### config.mk
export PLATFORM = asap7
export DESIGN_NAME = read_mem_flat
export DESIGN_NICKNAME = d
export VERILOG_FILES = /design/src/rtl/read_mem_pkg.sv /design/src/rtl/read_mem_if.sv /design/src/rtl/read_mem_btn_edge_sync.sv /design/src/rtl/read_mem.sv /design/src/flat_wrapper.sv
export SDC_FILE = /design/constraint.sdc
export NUM_CORES = 1
export LEC_CHECK = 0
export BUFFER_PORTS_ARGS = -buffer_cell BUFx2_ASAP7_75t_R
export CORE_UTILIZATION = 50
export CORNER = BC
export DETAILED_ROUTE_END_ITERATION = 6
export PLACE_DENSITY = 0.82
export SLEW_MARGIN = 20
export SYNTH_ARGS = -nofsm -noshare
export SYNTH_HDL_FRONTEND = slang
export SYNTH_SLANG_ARGS = --single-unit
### constraint.sdc
# times in ps, capacitances in fF
create_clock -name clk -period 200 [get_ports clk]
set_input_delay 0 -clock clk [delete_from_list [all_inputs] [get_ports clk]]
set_output_delay 0 -clock clk [all_outputs]
set_load 0.5 [all_outputs]
### src/rtl/read_mem_pkg.sv
// Shared types and defaults for the button-driven RAM read sequencer.
package read_mem_pkg;

    // Sequencer states; every state other than IDLE reports busy.
    typedef enum logic [2:0] {
        IDLE,
        ISSUE,
        WAIT,
        HOLD,
        DONE
    } state_e;

    // SINGLE reads one word; SWEEP walks addresses from 0.
    typedef enum logic {
        SINGLE,
        SWEEP
    } mode_e;

    // Default addresses, kept equal to the ones the writer demo stores to.
    localparam int DEF_ADDR_A = 6;
    localparam int DEF_ADDR_B = 0;

    // Number of push-buttons on the demo board.
    localparam int BTN_N = 3;

endpackage

### src/rtl/read_mem_if.sv
// RAM read port plus the valid/ready word stream towards the display driver.
interface read_mem_if #(
    parameter int ADDR_W = 8,
    parameter int DATA_W = 8
);
    logic              mem_rd_en;
    logic [ADDR_W-1:0] mem_addr;
    logic [DATA_W-1:0] mem_q;
    logic [DATA_W-1:0] out_data;
    logic [ADDR_W-1:0] out_addr;
    logic              out_valid;
    logic              out_ready;

    // Sequencer side.
    modport master (
        output mem_rd_en, mem_addr,
        input  mem_q,
        output out_data, out_addr, out_valid,
        input  out_ready
    );

    // RAM / consumer side.
    modport slave (
        input  mem_rd_en, mem_addr,
        output mem_q,
        input  out_data, out_addr, out_valid,
        output out_ready
    );
endinterface

### src/rtl/read_mem_btn_edge_sync.sv
// Per-bit 2-flop synchroniser for active-low buttons with a one-cycle
// press pulse on each synchronised 1->0 transition.
module btn_edge_sync #(
    parameter int N = 3
) (
    input  logic         clk,
    input  logic         rst_n,
    input  logic [N-1:0] btn_n,
    output logic [N-1:0] press
);
    logic [N-1:0] meta;
    logic [N-1:0] sync;
    logic [N-1:0] prev;

    // Synchronise and keep one cycle of history; reset to the released level
    // so no phantom press appears when reset is released.
    always_ff @(posedge clk or negedge rst_n) begin
        if (!rst_n) begin
            meta <= '1;
            sync <= '1;
            prev <= '1;
        end else begin
            meta <= btn_n;
            sync <= meta;
            prev <= sync;
        end
    end

    // A held button keeps sync low, so only the first cycle produces a pulse.
    assign press = prev & ~sync;

endmodule

### src/rtl/read_mem.sv
// Button-driven read sequencer: single reads at two fixed addresses or a
// sweep from address 0, absorbing the RAM read latency and presenting each
// word on a valid/ready stream.
module read_mem
    import read_mem_pkg::*;
#(
    parameter int ADDR_W    = 8,
    parameter int DATA_W    = 8,
    parameter int RD_LAT    = 1,
    parameter int ADDR_A    = DEF_ADDR_A,
    parameter int ADDR_B    = DEF_ADDR_B,
    parameter int SWEEP_LEN = 16
) (
    input  logic             clk,
    input  logic             rst_n,
    input  logic [BTN_N-1:0] btn,
    read_mem_if.master       bus,
    output logic             busy,
    output logic             sweep_done
);
    localparam int              CNT_W = $clog2(RD_LAT + 1);
    localparam logic [ADDR_W-1:0] LAST  = ADDR_W'(SWEEP_LEN - 1);

    logic [BTN_N-1:0]  press;
    state_e            state, state_d;
    mode_e             mode, mode_d;
    logic [ADDR_W-1:0] addr, addr_d;
    logic [CNT_W-1:0]  cnt, cnt_d;
    logic              cap;
    logic [DATA_W-1:0] out_data;
    logic [ADDR_W-1:0] out_addr;

    btn_edge_sync #(.N(BTN_N)) u_sync (
        .clk   (clk),
        .rst_n (rst_n),
        .btn_n (btn),
        .press (press)
    );

    // Next-state and datapath control; presses outside IDLE are dropped.
    always_comb begin
        state_d = state;
        mode_d  = mode;
        addr_d  = addr;
        cnt_d   = cnt;
        cap     = 1'b0;
        case (state)
            IDLE: begin
                if (press[0]) begin
                    addr_d  = ADDR_W'(ADDR_A);
                    mode_d  = SINGLE;
                    state_d = ISSUE;
                end else if (press[1]) begin
                    addr_d  = ADDR_W'(ADDR_B);
                    mode_d  = SINGLE;
                    state_d = ISSUE;
                end else if (press[2]) begin
                    addr_d  = '0;
                    mode_d  = SWEEP;
                    state_d = ISSUE;
                end
            end
            ISSUE: begin
                cnt_d   = CNT_W'(RD_LAT);
                state_d = WAIT;
            end
            WAIT: begin
                cnt_d = cnt - CNT_W'(1);
                // Last count is the cycle mem_q carries our word.
                if (cnt == CNT_W'(1)) begin
                    cap     = 1'b1;
                    state_d = HOLD;
                end
            end
            HOLD: begin
                if (bus.out_ready) begin
                    if (mode == SINGLE) begin
                        state_d = IDLE;
                    end else if (addr == LAST) begin
                        state_d = DONE;
                    end else begin
                        addr_d  = addr + ADDR_W'(1);
                        state_d = ISSUE;
                    end
                end
            end
            DONE:    state_d = IDLE;
            default: state_d = IDLE;
        endcase
    end

    // State, address, latency counter and captured word registers.
    always_ff @(posedge clk or negedge rst_n) begin
        if (!rst_n) begin
            state    <= IDLE;
            mode     <= SINGLE;
            addr     <= '0;
            cnt      <= '0;
            out_data <= '0;
            out_addr <= '0;
        end else begin
            state <= state_d;
            mode  <= mode_d;
            addr  <= addr_d;
            cnt   <= cnt_d;
            if (cap) begin
                out_data <= bus.mem_q;
                out_addr <= addr;
            end
        end
    end

    // addr only changes on entry to ISSUE, so it doubles as the held mem_addr.
    assign bus.mem_rd_en = (state == ISSUE);
    assign bus.mem_addr  = addr;
    assign bus.out_valid = (state == HOLD);
    assign bus.out_data  = out_data;
    assign bus.out_addr  = out_addr;
    assign busy          = (state != IDLE);
    assign sweep_done    = (state == DONE);

endmodule

### src/flat_wrapper.sv
// flat-port wrapper written by rule: the top's interface ports become plain ports
module read_mem_flat import read_mem_pkg::*;
#(
    parameter int ADDR_W    = 8,
    parameter int DATA_W    = 8,
    parameter int RD_LAT    = 1,
    parameter int ADDR_A    = DEF_ADDR_A,
    parameter int ADDR_B    = DEF_ADDR_B,
    parameter int SWEEP_LEN = 16
)
  (clk, rst_n, btn, busy, sweep_done, bus_mem_rd_en, bus_mem_addr, bus_mem_q, bus_out_data, bus_out_addr, bus_out_valid, bus_out_ready);
  read_mem_if #(.ADDR_W(ADDR_W), .DATA_W(DATA_W)) bus_i ();
  input  logic clk;
  input  logic rst_n;
  input  logic [BTN_N-1:0] btn;
  output logic busy;
  output logic sweep_done;
  output wire logic [$bits(bus_i.mem_rd_en)-1:0] bus_mem_rd_en;
  output wire logic [$bits(bus_i.mem_addr)-1:0] bus_mem_addr;
  input wire logic [$bits(bus_i.mem_q)-1:0] bus_mem_q;
  output wire logic [$bits(bus_i.out_data)-1:0] bus_out_data;
  output wire logic [$bits(bus_i.out_addr)-1:0] bus_out_addr;
  output wire logic [$bits(bus_i.out_valid)-1:0] bus_out_valid;
  input wire logic [$bits(bus_i.out_ready)-1:0] bus_out_ready;
  assign bus_mem_rd_en = bus_i.mem_rd_en;
  assign bus_mem_addr = bus_i.mem_addr;
  assign bus_i.mem_q = bus_mem_q;
  assign bus_out_data = bus_i.out_data;
  assign bus_out_addr = bus_i.out_addr;
  assign bus_out_valid = bus_i.out_valid;
  assign bus_i.out_ready = bus_out_ready;
  read_mem #(.ADDR_W(ADDR_W), .DATA_W(DATA_W), .RD_LAT(RD_LAT), .ADDR_A(ADDR_A), .ADDR_B(ADDR_B), .SWEEP_LEN(SWEEP_LEN)) u_core (.clk(clk), .rst_n(rst_n), .btn(btn), .bus(bus_i), .busy(busy), .sweep_done(sweep_done));
endmodule
# Word level (Yosys, flattened, before mapping)
# Index checks and enable logic that the tools add are counted.
word_totals:
  regBits: 38
  elab_cells: 52
  output_inout_bits: 28
classes:
  n_addsub: 2
  bitwise: 2
  muxes: 21
  n_eq_ne: 10
  reduce_logical: 8
ops:
  columns: ["cell", "n"]
  rows:
  - ["$mux 8", 6]
  - ["$mux 3", 7]
  - ["$pmux 8 s2", 1]
  - ["$pmux 3 s4", 1]
  - ["$add 8x1->8 const B", 1]
  - ["$eq 8x4->1 const B", 1]
  - ["$eq 3x2->1 const B", 2]
  - ["$ne 2x1->1 const B", 3]
  - ["$reduce_bool 3->1", 2]
  - ["$mux 1", 5]
  - ["$reduce_and 5->1", 1]
  - ["$ne 4x1->1 const B", 1]
  - ["$reduce_bool 2->1", 2]
  - ["$and 3x3->3", 1]
  - ["$eq 3x1->1 const B", 1]
  - ["$eq 3x3->1 const B", 1]
  - ["$logic_not 3->1", 1]
  - ["$not 3->3", 1]
  - ["$reduce_and 3->1", 1]
  - ["$ne 2x2->1 const B", 1]
  - ["$pmux 1 s2", 1]
  - ["$reduce_and 2->1", 1]
  - ["$sub 1x1->1 const B", 1]

# Logic depth before layout (Yosys ltp)
logic_depth:
  word_depth: 6
  ltp_mapped: 6

# Modules after synthesis
# From an unflattened synthesis, not the netlist that was laid out.
hier_totals:
  hier_cells: 186
  hier_area_um2: 27.483
modules_own_cells:
  columns: ["mod", "area_each_um2", "seq_area_each_um2", "cells_per_inst", "n_inst"]
  rows:
  - ["read_mem", 23.197, 10.993, 167, 1]
  - ["btn_edge_sync", 4.287, 3.412, 19, 1]

# Worst setup path before layout
# No wires, ideal clock.
synth_path:
  path_kind: "reg2reg"
  from: "register u_core.addr[0], in the netlist u_core.bus.mem_addr[0]"
  to: "register u_core.addr[0], in the netlist u_core.bus.mem_addr[0]"
  arrival_time_ps: 187.5
  setup_slack_ps: -2.1
  stages_incl_launch_ff: 7
  n_path_buf: 1
  required_time_ps: 185.4
  cell_sequence: "DFFASRHQNx1 BUFx6f OR4x1 OR5x2 AOI22x1 AO21x1 OA21x2"
synth_between:
  elab_chain_len: 5
synth_rtl:
  columns: ["element", "line", "rtl"]
  rows:
  - ["start, declared", "read_mem.sv:27", "logic [ADDR_W-1:0] addr, addr_d;"]
  - ["start signal, assigned", "read_mem.sv:104", "addr <= addr_d;"]
  - ["$add 8x1->8", "read_mem.sv:82", "addr_d = addr + ADDR_W'(1);"]
  - ["$mux 8", "read_mem.sv:79", "end else if (addr == LAST) begin"]
  - ["$mux 8", "read_mem.sv:77", "if (mode == SINGLE) begin"]
  - ["$mux 8", "read_mem.sv:76", "if (bus.out_ready) begin"]
  - ["$pmux 8 s2", "read_mem.sv:47", "case (state)"]
# Several ways; a longest one is shown, not always the timed one. The select of a mux whose other input is x is not followed.
# A chain may end at the register's enable or synchronous reset.

# Worst setup path in the final report
layout_path:
  from: "register u_core.addr[0], in the netlist u_core.bus.mem_addr[0]"
  to: "register u_core.addr[3], in the netlist u_core.bus.mem_addr[3]"
# Same word-level chain as after synthesis.

==> results.json <==
{
  "placed_cells": 315,
  "m3_length_um": 246,
  "rsz0062_at_grt": "no",
  "hp-class": "input pin to flop",
  "syn_inst": 182,
  "grt_util_all_layers": 0.0725,
  "die_area_um2": 85.7,
  "maxClockFrequency_mhz": 5120,
  "fill_cells": 271,
  "io-pin-count": 42,
  "design.core.area_um2": 50.4,
  "worstMarginPinSlew_ps": 96.6,
  "yosys_warnings": 1,
  "hpwlAfterDp_um": 349,
  "ir_drop_mv": 8.00,
  "overflow": 0,
  "place_ws_ps": 11.6,
  "hold_viol": 0,
  "fin_crit_sh": 0.976,
  "detail-route-antenna-nets": 0,
  "status": "finished clean",
  "max-slew-margin-rel": 0.698,
  "ys_seq_elements": 38,
  "cts-root-buf": "BUFx2",
  "wl_m2_um": 167,
  "worst_ep_required_time_ps": 229,
  "finalNonFillerCells": 359,
  "ys_top_cells_by_count": "INVx1, DFFASRHQNx1, OA21x2",
  "grt_pass1_vias": 1910,
  "synth_area_per_cell_um2": 0.145,
  "cp_cell_sequence": "OR4x1 -> OR5x2 -> AOI22x1 -> AO21x1 -> OA21x2",
  "p_total_mw": 1.32,
  "holdBufCountCts": 36,
  "place_congestion": 0.512,
  "crit_type": "flop to flop",
  "critPathBufInv": 0,
  "setup_ws_ps": 4.75,
  "report.final.slew_viol_count": 0,
  "setup_viol_count_final": 0,
  "cts_setup_buffers": 0,
  "cts_tree": "done",
  "cts_resized": 0,
  "fin_nets": 320,
  "dr_wl_m4_um": 46,
  "finClkSkew_ps": 3.23,
  "clkSlewWorstSetupHoldPaths_ps": 26,
  "leakage_nw": 16.8,
  "avgRoutedWirePerCell_um": 1.35,
  "critPathArrivalTime_ps": 224,
  "die_y_um": 9.26,
  "dr.pass1.iters": 4,
  "hold_depth": 5,
  "cts_sinks": 38,
  "layout-drive-gt1-share": 0.410,
  "rows": 26,
  "grt_max_degree": 30,
  "slowest_delay_ps": 46,
  "clock_latency_ps": 39,
  "avgViaCountPerCell": 5.68,
  "crit_path_end_kind": "flop",
  "cp-start-kind": "flop",
  "cts_made_buffers": 5,
  "drt-total-wl_um": 485,
  "grt_pass1_wl_um": 808,
  "crit_family": "simple AND/OR/NAND/NOR gates",
  "drc": 0,
  "start_util": 0.523,
  "critPathSlowestCell": "DFFASRHQNx1",
  "yosys_most_used_dff": "DFFASRHQNx1",
  "vias": 2040,
  "cts_max_path_buffers": 2,
  "r2r_slack_ps": 5,
  "ff2ff_path_depth": 5,
  "worstReg2RegEnd": "u_core.bus.mem_addr[3]",
  "synth_top_area_share": 0.546,
  "cp_max_fo": 8,
  "yosys.area.top_type": "DFFASRHQNx1",
  "r2r-start": "u_core.bus.mem_addr[0]",
  "fin_tns_setup_ps": 0,
  "antenna_cells": 0,
  "async_flop_share": 1.00,
  "period_minus_slack_ps": 195,
  "maxCapViolations": 0,
  "min-delay-start": "bus_out_ready",
  "final_util": 0.718,
  "synth_cell_types": 29,
  "htreeDepth": 2,
  "die_width_um": 9.26,
  "synth_area_um2": 26.4,
  "p_per_area_nw_per_um2": 36500,
  "min_to": "u_core.bus.mem_addr[2]",
  "area_growth_pct": 37.3,
  "port-buffer-count": 41,
  "first_iter_violations": 19,
  "synthTopCellsByArea": "DFFASRHQNx1, INVx1, OA21x2",
  "ys_seq_area_frac": 0.546,
  "yosysMostFrequentCell": "INVx1"
}
==> worst max path at each step <==
stage                            from                endpoint  slack (ps)  cells past startpoint
3_5_place_dp   u_core.bus.mem_addr[0]  u_core.bus.mem_addr[6]          12                      5
6_report       u_core.bus.mem_addr[0]  u_core.bus.mem_addr[3]           5                      5
3_3_place_gp   u_core.bus.mem_addr[0]  u_core.bus.mem_addr[6]          13                      5
4_1_cts        u_core.bus.mem_addr[0]  u_core.bus.mem_addr[3]           7                      5
2_1_floorplan  u_core.bus.mem_addr[0]  u_core.bus.mem_addr[0]           4                      6
5_1_grt        u_core.bus.mem_addr[0]  u_core.bus.mem_addr[5]           2                      5
==> state kept, by name, indices dropped and copies added (netlist names) <==
register / count
u_core.bus.mem_addr: 8
u_core.bus.out_addr: 8
u_core.bus.out_data: 8
u_core.cnt: 1
u_core.mode: 1
u_core.state: 3
u_core.u_sync.meta: 3
u_core.u_sync.prev: 3
u_core.u_sync.sync: 3
==> cells in the final DEF, fill, tap and decap left out, types with 3 or more instances in the layout <==
master       count
BUFx3           11
OAI21x1          6
OR3x1            4
INVx1           41
TIEHIx1         38
OR2x2            3
AND4x1           3
AOI22x1          3
BUFx2           82
DFFASRHQNx1     38
AO21x1          15
OA21x2          16
NAND2x1         11
AND3x1          14
==> cell families after synthesis <==
group	Yosys count	synth area share
buffers and inverters	50	0.0985
and+or+nand+nor	45	0.159
AOI/OAI and AO/OA	48	0.194
DFF	38	0.546
other	1	0.00166
==> final cells by class <==
class                      count  area (um2)  area share
sequential                    38        14.4       0.398
multi-input combinational     93        9.32       0.257
timing repair buffer          88        6.58       0.182
inverter                      42        1.85      0.0512
tie                           38        1.66      0.0459
tap                           52        1.52      0.0419
clock buffer                   7       0.773      0.0214
clock inverter                 1      0.0875     0.00242
==> tightest hold or removal path, stage by stage <==
cell and delay (ps):
BUFx2 10, BUFx2 15, NAND2x1 8, AO21x1 14, AOI22x1 7
==> metrics by stage <==
stage | instance area [um2] | hold slack [ps]
6_report | 36.2 | 1.77
5_1_grt | 36.2 | 0.841
4_1_cts | 36.2 | 0.825
3_5_place_dp | 32.7 | 1.10
3_3_place_gp | 32.7 | 1.05
2_1_floorplan | 28.0 | -25.8
==> per-layer routing <==
layer / up-vias / track usage / share of wire
M5: 0 / 0.0301 / 0.052
M3: 133 / 0.151 / 0.51
M1: 802 / - / -
M4: 33 / 0.0212 / 0.095
M7: - / 0 / 0
M6: 0 / 0 / 0
M2: 1072 / 0.152 / 0.34
==> power breakdown <==
part | leakage [nW] | internal (mW) | switching (mW) | total, mW
registers | 4.38 | 0.400 | 0.0379 | 0.438
logic | 11.7 | 0.350 | 0.342 | 0.692
clock network | 0.663 | 0.0933 | 0.0970 | 0.190
total | 16.8 | 0.843 | 0.477 | 1.32
Power figures use the tool's default switching activity.
